--- src/rtl/pipe_hazard_ctrl.sv ---
// Pipeline sequencing controller for the F/D/E/W datapath.
// It handles stage enables and flushes, load-use stalls, operand forwarding and the multi-cycle unit handshake.
module pipe_hazard_ctrl #(
    parameter int R          = 5,
    parameter int MC_TIMEOUT = 64,
    parameter int CW         = 16
) (
    input  logic          clk_i,
    input  logic          rst_ni,
    input  logic          valid_d_i,
    input  logic [R-1:0]  rs_addr_d_i,
    input  logic [R-1:0]  rt_addr_d_i,
    input  logic          rs_used_d_i,
    input  logic          rt_used_d_i,
    input  logic [R-1:0]  rd_addr_e_i,
    input  logic          rd_we_e_i,
    input  logic          is_load_e_i,
    input  logic          mc_op_e_i,
    input  logic [R-1:0]  rd_addr_w_i,
    input  logic          rd_we_w_i,
    input  logic          branch_taken_e_i,
    input  logic          mc_done_i,
    output logic          en_f_o,
    output logic          en_d_o,
    output logic          en_e_o,
    output logic          flush_d_o,
    output logic          flush_e_o,
    output logic [1:0]    fwd_rs_o,
    output logic [1:0]    fwd_rt_o,
    output logic          mc_start_o,
    output logic          mc_busy_o,
    output logic          mc_err_o,
    output logic [CW-1:0] stall_cnt_o
);

    localparam int TW = $clog2(MC_TIMEOUT + 1);

    typedef enum logic [1:0] {
        RUN     = 2'd0,
        MC_WAIT = 2'd1,
        DONE    = 2'd2
    } state_t;

    state_t        state_q, state_d;
    logic [TW-1:0] timer_q, timer_d;
    logic          mcErr_q, mcErr_d;
    logic [CW-1:0] stallCnt_q;

    logic eWrites, wWrites;
    logic matchRsE, matchRtE, matchRsW, matchRtW;
    logic loadUse;

    // Register 0 is hardwired zero, so a write to it never produces a hazard or a forward.
    assign eWrites  = rd_we_e_i && (rd_addr_e_i != '0);
    assign wWrites  = rd_we_w_i && (rd_addr_w_i != '0);
    assign matchRsE = eWrites && (rd_addr_e_i == rs_addr_d_i);
    assign matchRtE = eWrites && (rd_addr_e_i == rt_addr_d_i);
    assign matchRsW = wWrites && (rd_addr_w_i == rs_addr_d_i);
    assign matchRtW = wWrites && (rd_addr_w_i == rt_addr_d_i);

    assign loadUse = valid_d_i && is_load_e_i &&
                     ((rs_used_d_i && matchRsE) || (rt_used_d_i && matchRtE));

    always_comb begin
        fwd_rs_o = 2'b00;
        fwd_rt_o = 2'b00;
        if (matchRsE && !is_load_e_i) begin
            fwd_rs_o = 2'b01;
        end else if (matchRsW) begin
            fwd_rs_o = 2'b10;
        end
        if (matchRtE && !is_load_e_i) begin
            fwd_rt_o = 2'b01;
        end else if (matchRtW) begin
            fwd_rt_o = 2'b10;
        end
    end

    always_comb begin
        state_d    = state_q;
        timer_d    = timer_q;
        mcErr_d    = mcErr_q;
        en_f_o     = 1'b1;
        en_d_o     = 1'b1;
        en_e_o     = 1'b1;
        flush_d_o  = 1'b0;
        flush_e_o  = 1'b0;
        mc_start_o = 1'b0;
        mc_busy_o  = 1'b0;
        unique case (state_q)
            MC_WAIT: begin
                mc_busy_o = 1'b1;
                en_f_o    = 1'b0;
                en_d_o    = 1'b0;
                en_e_o    = 1'b0;
                timer_d   = timer_q + TW'(1);
                // A done arriving on the timeout cycle wins, so no error is flagged.
                if (mc_done_i) begin
                    state_d = DONE;
                end else if (timer_q == TW'(MC_TIMEOUT - 1)) begin
                    mcErr_d = 1'b1;
                    state_d = DONE;
                end
            end
            default: begin
                state_d = RUN;
                if (branch_taken_e_i) begin
                    flush_d_o = 1'b1;
                    flush_e_o = 1'b1;
                end else if (mc_op_e_i && (state_q == RUN)) begin
                    mc_start_o = 1'b1;
                    en_f_o     = 1'b0;
                    en_d_o     = 1'b0;
                    en_e_o     = 1'b0;
                    timer_d    = '0;
                    state_d    = MC_WAIT;
                end else if (loadUse) begin
                    en_f_o    = 1'b0;
                    en_d_o    = 1'b0;
                    flush_e_o = 1'b1;
                end
            end
        endcase
    end

    always_ff @(posedge clk_i or negedge rst_ni) begin
        if (!rst_ni) begin
            state_q <= RUN;
            timer_q <= '0;
            mcErr_q <= 1'b0;
        end else begin
            state_q <= state_d;
            timer_q <= timer_d;
            mcErr_q <= mcErr_d;
        end
    end

    always_ff @(posedge clk_i or negedge rst_ni) begin
        if (!rst_ni) begin
            stallCnt_q <= '0;
        end else if (!en_d_o && (stallCnt_q != '1)) begin
            stallCnt_q <= stallCnt_q + CW'(1);
        end
    end

    assign mc_err_o    = mcErr_q;
    assign stall_cnt_o = stallCnt_q;

endmodule
--- config.mk ---
export PLATFORM = ihp-sg13g2
export DESIGN_NAME = pipe_hazard_ctrl
export DESIGN_NICKNAME = d
export VERILOG_FILES = /design/src/rtl/pipe_hazard_ctrl.sv
export SDC_FILE = /design/constraint.sdc
export NUM_CORES = 1
export LEC_CHECK = 0
export ABC_AREA = 0
export BUFFER_PORTS_ARGS = -buffer_cell sg13g2_buf_4
export CAP_MARGIN = 20
export CORE_MARGIN = 25
export CORE_UTILIZATION = 40
export CTS_CLUSTER_DIAMETER = 100
export DETAILED_ROUTE_END_ITERATION = 8
export GPL_TIMING_DRIVEN = 1
export PLACE_DENSITY_LB_ADDON = 0.12
export SYNTH_ARGS = -nofsm -noshare
export SYNTH_HDL_FRONTEND = slang
export SYNTH_SLANG_ARGS = --single-unit
export TNS_END_PERCENT = 1
--- constraint.sdc ---
create_clock -name clk_i -period 1.1 [get_ports clk_i]
set_input_delay 0.11 -clock clk_i [delete_from_list [all_inputs] [get_ports clk_i]]
set_output_delay 0.11 -clock clk_i [all_outputs]
set_load 0.02 [all_outputs]
Word level (Yosys, flattened, before mapping)
Index checks and enable logic that the tools add are counted.
Cells by class
  bitwise logic cells: 1
  reductions and logical operators: 23
  div/mod/pow operators: 0
  equality and inequality tests: 9
  magnitude comparators: 0
  mux-type cells: 29
  multiply operators: 0
  add/sub/neg operators: 2
  shift-type cells: 0
Operators by type and width (number)
  7-bit two-way mux: 3
  5-bit equality test: 4
  1-bit two-way mux: 19
  16-bit by 1-bit adder with 16-bit output (second input constant): 1
  16-bit inequality test (second input constant): 1
  1-bit logical AND: 14
  2-bit two-way mux: 7
  5-bit nonzero test: 2
  7-bit by 1-bit adder with 7-bit output (second input constant): 1
  7-bit by 6-bit equality test with 1-bit output (second input constant): 1
  3-bit inequality test (second input constant): 1
  3-bit AND reduction: 1
  2-bit by 1-bit equality test with 1-bit output (second input constant): 1
  1-bit logical NOT: 2
  2-bit logical NOT: 1
  2-bit by 1-bit inequality test with 1-bit output (second input constant): 1
  2-bit AND reduction: 1
  2-bit nonzero test: 1
  1-bit logical OR: 1
  1-bit NOT: 1
Storage, ports and cells
  memory bits (writable): 0
  ROM bits: 0
  output and inout bits: 28
  logic and storage cells: 68
  memories kept: 0
  bits in latches: 0
  flip-flop bits (word level): 26

Depth between registers and ports, before layout
Gate-level depths: netlist of run 1.
  depth in word-level cells: 12
  gate-level depth with buffers: 8
  gate-level depth less buffers: 6

Least setup slack after synthesis of run 1
Ideal clock, no wire load.
  path type: reg-to-reg
  from: reg stallCnt_q[1], in the netlist stall_cnt_o[1]
  to: reg stallCnt_q[14], in the netlist stall_cnt_o[14]
  cell stages (with the launch flop): 7
  setup slack: -0.096 ns
  data required time: 0.981 ns
  path buffers: 0
  arrival: 1.077 ns
  period minus slack after synthesis: 1.196 ns
  cell sequence: dfrbpq_1 > nand4_1 > nor2_1 > and2_1 > and4_1 > nand3_1 > mux2_1
Between the ends
  word-level cells in the longest chain between the ends: 2
  elaborated cells on any way between the ends: 3
Ends and longest elaborated chain
  start: declaration: RTL line 47  | logic [CW-1:0] stallCnt_q;
  start signal: assignment: RTL line 142  | stallCnt_q <= stallCnt_q + CW'(1);
  parallel branches: the longest is 2 deep, another holds 16-bit by 1-bit adder with 16-bit output
Parallel ways; which one is timed is not known.
A chain may end at the register's enable or synchronous reset.

Worst setup path after layout of run 1
  from: reg stallCnt_q[4], in the netlist stall_cnt_o[4]
  to: reg stallCnt_q[3], in the netlist stall_cnt_o[3]
Between the ends
  word-level cells in the longest chain between the ends: 2
Ends and longest elaborated chain
  16-bit inequality test: RTL line 141  | end else if (!en_d_o && (stallCnt_q != '1)) begin
  1-bit logical AND: RTL line 141
No other way between the ends.

==> impl_metrics.csv, run 1 <==
group,metric,value,unit
logic_synthesis,synthesis.nets,204,
timing,fin_skew,0.00880,ns
clock_tree,cts_num_sinks,26,
final_layout,utilization,64.9,%
final_layout,diodes,0,
clock_tree,insertion_delay,0.20,ns
placement,io_buffers,58,
setup_path,slowest_stage,"or4_1",
routing,wl,7330,microns
global_routing,grt_max_degree,9,
routing,wl_per_cell,24.8,microns
final_layout,layout-drive-gt1-share,32.5,%
setup_path,crit_fanout,8,
timing,period_share,107,%
job,maxCapViolCount,0,
final_layout,syn_to_final_growth,51.7,%
setup_path,crit_required,1.16,ns
placement,place_hpwl,6340,microns
power,peakVddDrop,9.87,mV
final_layout,nNetsFinal,325,
setup_path,path_buf_inv,2,
routing,vias,1566,
routing,antenna_left,0,
floorplanning,core,6630,sq um
routing,drc_errors,0,
routing,via_per_inst,5.31,
timing,hold_slack,0.0822,ns
floorplanning,die-height,134,microns
timing,finalSetupViolCount,18,
setup_path,path_delay_family,"simple AND/OR/NAND/NOR gates",
floorplanning,rows,21,
timing,slew_headroom,88.6,%
run_status,violations,"negative setup slack",
global_routing,gr-total-overflow,0,
timing,period_needed,1.17,ns
setup_path,crit_type,"flip-flop to flip-flop",
setup_path,cp_data_arrival_time,1.24,ns
clock_tree,clock_path_buffers,2,
final_layout,nFillCells,367,
logic_synthesis,avgSynthCellArea,16.4,sq um
placement,gp_congestion,0.577,
setup_path,path_cells,"nand4_1 > buf_2 > or4_1 > nand2b_1 > o21ai_1 > buf_4 > nand4_1 > xnor2_1",
clock_tree,cts-buffers-inserted,5,
power,cellPowerDensity,640,nW/um^2
setup_path,cpMostUsedCell,"nand4_1",
timing,final_hold_viol_count,0,
power,report.power.total,2.75,mW
power,power_leakage,173,nW
setup_path,cp-start-kind,"flip-flop",
setup_path,slowest_delay,0.24,ns
placement,place_inst,284,
logic_synthesis,yosysWarnings,1,
timing,fanout_violations,0,
placement,placed_cell_area,4090,sq um
final_layout,multi_input_area,1520,sq um
timing,worst_pin_slew,0.285,ns
routing,dr.first_iter.drc_count,96,
final_layout,seqCellArea,1290,sq um
clock_tree,htreeDepth,2,
timing,finalWorstSetupSlack,-0.0738,ns
logic_synthesis,syn_area,2830,sq um
hold_path,hp-class,"input pin to flip-flop",
clock_tree,cts_tree,"built",
global_routing,grt_pass1_vias,1692,
timing,fmax,852,MHz
routing,drt_pre_antenna_iters,4,
global_routing,track_usage,5.69,%
global_routing,grt_first_pass_wirelength,11200,microns
setup_path,endpoint_kind,"flip-flop",
floorplanning,die_w,134,microns
clock_tree,cts_root_buf,"buf_4",
floorplanning,taps,0,
logic_synthesis,syn_inst,173,
logic_synthesis,yosysSeqAreaShare,44.9,%
timing,rsz0062_at_grt,"true",
global_routing,antenna_found_initial,0,
floorplanning,dieArea,18000,sq um
placement,pre_cts_slack,-0.264,ns
final_layout,design_area,4300,sq um
run_status,status,"finished with violations",
timing,drv_slew,0,
timing,setup-tns-final,-0.789,ns
floorplanning,start_util,42.7,%
logic_synthesis,ys_types,26,
logic_synthesis,ys_ff_latch,26,
clock_tree,clkSlewWorstSetupHoldPaths,0.05,ns
floorplanning,io_pins,59,
final_layout,layout.cells.non_filler,295,
placed cells by master (no fill, tap or decap):
master	count
buf_4	62
dfrbpq_1	17
nand3_1	6
nor2_2	2
or4_1	4
xor2_1	20
xnor2_1	13
inv_1	10
a22oi_1	1
buf_2	10
mux2_1	1
a221oi_1	2
nor2_1	6
nand2_2	2
buf_1	49
nor3_2	1
a21o_1	3
nand2_1	17
nand4_1	6
nor4_1	1
nor4_2	5
nor2b_1	4
buf_8	3
nor3_1	1
or2_1	4
nand2b_1	2
and4_1	5
and2_1	6
a21oi_1	3
nand3b_1	2
o21ai_1	16
inv_2	2
dfrbpq_2	9
cell families (layout without fill, tap and decap cells):
kind of cell              count (synthesis)  count (layout)  share of synthesized area (%)
DFF                                      26              26                           44.9
buffers and inverters                    14             136                           3.20
xor gates and xnor gates                 33              33                           16.9
AOI/OAI and AO/OA                        25              25                           8.83
muxes                                     1               1                          0.640
and+or+nand+nor                          74              74                           25.5
timing repair:
action	in CTS	in global routing
setup buffers	3	0
resized for setup	3	16
endpoints found under the setup margin	18	27
endpoints found under the hold margin	0	0
hold buffers	0	0
pin swaps	12	15
cells in the mapped netlist (all sizes together):
library cell / instances / share of area, %
and2: 6 / 1.9
nor2b: 4 / 1.3
o21ai: 16 / 5.1
nand4: 6 / 2.3
xor2: 20 / 10
nor3: 2 / 0.64
nand3b: 2 / 0.90
nand2: 19 / 4.9
a221oi: 2 / 1.0
xnor2: 13 / 6.7
a22oi: 1 / 0.38
nand3: 6 / 1.9
nor2: 8 / 2.0
and4: 5 / 2.6
a21o: 3 / 1.3
buf: 4 / 1.3
or4: 4 / 2.0
nor4: 6 / 3.1
nand2b: 2 / 0.64
dfrbpq: 26 / 45
inv: 10 / 1.9
a21oi: 3 / 0.96
or2: 4 / 1.3
mux2: 1 / 0.64
metal layers:
layer	track usage (%)	wire length, microns	vias to the layer above
Metal1	-	-	867
Metal2	13.9	3880	671
Metal3	9.32	3270	28
Metal4	0	179	0
Metal5	0	0	-
tightest hold or removal path, delay by kind of cell:
kind | cells | cell delay (ns)
buffers and inverters | 2 | 0.09
AOI/OAI and AO/OA | 1 | 0.05
flip-flops by register name (all words and copies together) (netlist names):
signal	count
stall_cnt_o	16
timer_q	7
mc_err_o	1
state_q	2
layout make-up:
cell class,count,area share [%]
Timing Repair Buffer,118,31.1
Multi-Input combinational cell,133,35.4
Inverter,10,1.35
Sequential cell,26,30.0
Clock inverter,2,0.253
Clock buffer,6,1.86
where the power goes:
group	total (mW)	switching [mW]	internal, mW
clock network	0.390	0.206	0.184
registers	1.57	0.0562	1.51
logic	0.792	0.403	0.388
total	2.75	0.665	2.09
final timing paths:
check,from,endpoint,slack [ns],cells past startpoint
setup / recovery,stall_cnt_o[4],stall_cnt_o[3],-0.07,8
hold / removal,mc_done_i,state_q[1],0.08,3
setup reg to reg,stall_cnt_o[4],stall_cnt_o[3],-0.07,8
hold reg to reg,timer_q[3],timer_q[3],0.30,2
max in group asynchronous,rst_ni,stall_cnt_o[6],0.64,3
min in group asynchronous,rst_ni,mc_err_o,0.11,1
No activity file was read; power rests on OpenSTA's default activity.
==> inputs of run 2 (changes only) <==
--- a/config.mk
+++ b/config.mk
@@ -8,8 +8,9 @@
 export ABC_AREA = 0
 export BUFFER_PORTS_ARGS = -buffer_cell sg13g2_buf_4
 export CAP_MARGIN = 20
-export CORE_MARGIN = 25
+export CORE_MARGIN = 20
 export CORE_UTILIZATION = 40
+export CTS_BUF_LIST = sg13g2_buf_8
 export CTS_CLUSTER_DIAMETER = 100
 export DETAILED_ROUTE_END_ITERATION = 8
 export GPL_TIMING_DRIVEN = 1
==> impl_metrics.csv, run 2 (synthesis results as in run 1) <==
group,metric,value,unit
final_layout,final_common_cell,"buf_4",
timing,final_hold_viol_count,0,
power,cellPowerDensity,682,nW/um^2
timing,fmax,846,MHz
power,seqPwrFrac,54.3,%
floorplanning,rows,21,
floorplanning,start_util,42.5,%
floorplanning,dieArea,15400,sq um
timing,rsz0062_at_grt,"true",
routing,drt_pre_antenna_iters,4,
clock_tree,clock_path_buffers,2,
routing,via_per_inst,5.42,
setup_path,crit_required,1.12,ns
setup_path,cp_data_arrival_time,1.20,ns
job,maxCapViolCount,0,
setup_path,crit_type,"flip-flop to flip-flop",
final_layout,syn_to_final_growth,50.6,%
final_layout,layout-drive-gt1-share,27.8,%
power,intPower,2.24,mW
placement,io_buffers,58,
routing,wl_metal3,3070,microns
routing,antenna_left,0,
floorplanning,die_w,124,microns
routing,drc_errors,0,
clock_tree,cts_tree,"built",
final_layout,nNetsFinal,326,
global_routing,grt_first_pass_wirelength,11300,microns
clock_tree,htreeDepth,2,
final_layout,utilization,64.0,%
power,combPwrFrac,26.1,%
routing,dr.first_iter.drc_count,98,
placement,gp_congestion,0.601,
timing,drv_slew,0,
clock_tree,clkSlewWorstSetupHoldPaths,0.03,ns
setup_path,endpoint_kind,"flip-flop",
timing,fin_skew,0.00255,ns
routing,drt-metal2-wl,3820,microns
setup_path,path_buf_inv,2,
hold_path,hp-class,"input pin to flip-flop",
global_routing,track_usage,6.49,%
global_routing,antenna_found_initial,0,
timing,period_needed,1.18,ns
setup_path,path_delay_family,"simple AND/OR/NAND/NOR gates",
floorplanning,io_pins,59,
setup_path,path_cells,"nand4_1 > or4_1 > nand2b_1 > o21ai_1 > buf_2 > buf_1 > xor2_1",
timing,period_share,107,%
setup_path,cp-start-kind,"flip-flop",
clock_tree,insertion_delay,0.14,ns
placement,place_hpwl,5880,microns
timing,finalSetupViolCount,19,
timing,setup-tns-final,-0.968,ns
setup_path,slowest_delay,0.27,ns
placement,place_inst,279,
power,p_sw,0.674,mW
timing,hold_slack,0.144,ns
power,peakVddDrop,4.50,mV
routing,vias,1598,
power,report.power.total,2.91,mW
power,p_sw_share,23.2,%
routing,wl,7050,microns
floorplanning,taps,0,
setup_path,slowest_stage,"or4_1",
final_layout,layout_common_cells,"buf_4, buf_1, xor2_1",
clock_tree,cts_root_buf,"buf_8",
setup_path,crit_fanout,8,
power,power_leakage,176,nW
final_layout,layout.cells.non_filler,295,
clock_tree,cts-buffers-inserted,5,
global_routing,grt_max_degree,9,
routing,wl_metal4,152,microns
clock_tree,cts_num_sinks,26,
final_layout,largest_reg_flops,16,
run_status,status,"finished with violations",
timing,worst_pin_slew,0.319,ns
timing,fanout_violations,0,
run_status,violations,"negative setup slack",
global_routing,gr-total-overflow,0,
timing,slew_headroom,87.3,%
routing,wl_per_cell,23.9,microns
floorplanning,die-height,124,microns
final_layout,diodes,0,
power,p_clk_share,19.6,%
timing,finalWorstSetupSlack,-0.0815,ns
global_routing,grt_pass1_vias,1783,
floorplanning,core,6670,sq um
run 2: path summary, 6_finish.rpt:
check                               startpoint             end  slack (ns)  cells after the start
worst max-delay path            stall_cnt_o[5]  stall_cnt_o[0]       -0.08                      7
worst min-delay path                 mc_done_i      state_q[1]        0.14                      3
worst max register to register  stall_cnt_o[5]  stall_cnt_o[0]       -0.08                      7
worst min register to register      timer_q[3]      timer_q[3]        0.29                      2
max in group asynchronous               rst_ni      timer_q[4]        0.62                      2
min in group asynchronous               rst_ni  stall_cnt_o[9]        0.17                      1
run 2: power by group through the flow:
stage	clock network, mW	logic (mW)	registers, mW
floorplan	0	0.249	1.69
global placement	0	0.721	1.59
detailed placement	0	0.742	1.59
CTS	0.585	0.763	1.58
global route	0.611	0.832	1.59
finish	0.571	0.760	1.58
run 2: cell type report:
cell class | instances | area, sq um
clock buffer | 5 | 118
clock inverter | 2 | 10.9
fill | 361 | 2400
inverter | 10 | 54.4
multi-input combinational | 133 | 1500
sequential | 26 | 1290
timing repair buffer | 119 | 1290
run 2: repair_timing:
action / in CTS / in global routing
hold endpoints to repair: 0 / 0
resized for setup: 4 / 1
pin swaps: 13 / 10
setup endpoints to repair: 17 / 24
hold buffers: 0 / 0
setup buffers: 7 / 2
run 2: tightest hold or removal path: cells and delay by family:
kind / cells / cell delay (ns)
buffers and inverters: 2 / 0.09
AOI/OAI and AO/OA: 1 / 0.05
run 2: metrics by stage:
stage | area [sq um] | worst slack [ns]
5_1_grt | 4270 | -0.147
2_1_floorplan | 2850 | -0.0400
3_3_place_gp | 4040 | -0.141
4_1_cts | 4240 | -0.0569
6_report | 4270 | -0.0815
3_5_place_dp | 4040 | -0.196
run 2: routing by layer:
metal	track usage (%)	share of wire, %	vias up
Metal1	-	-	867
Metal2	16.1	54	691
Metal3	10.3	44	40
Metal5	0	0	-
Metal4	0.242	2.2	0
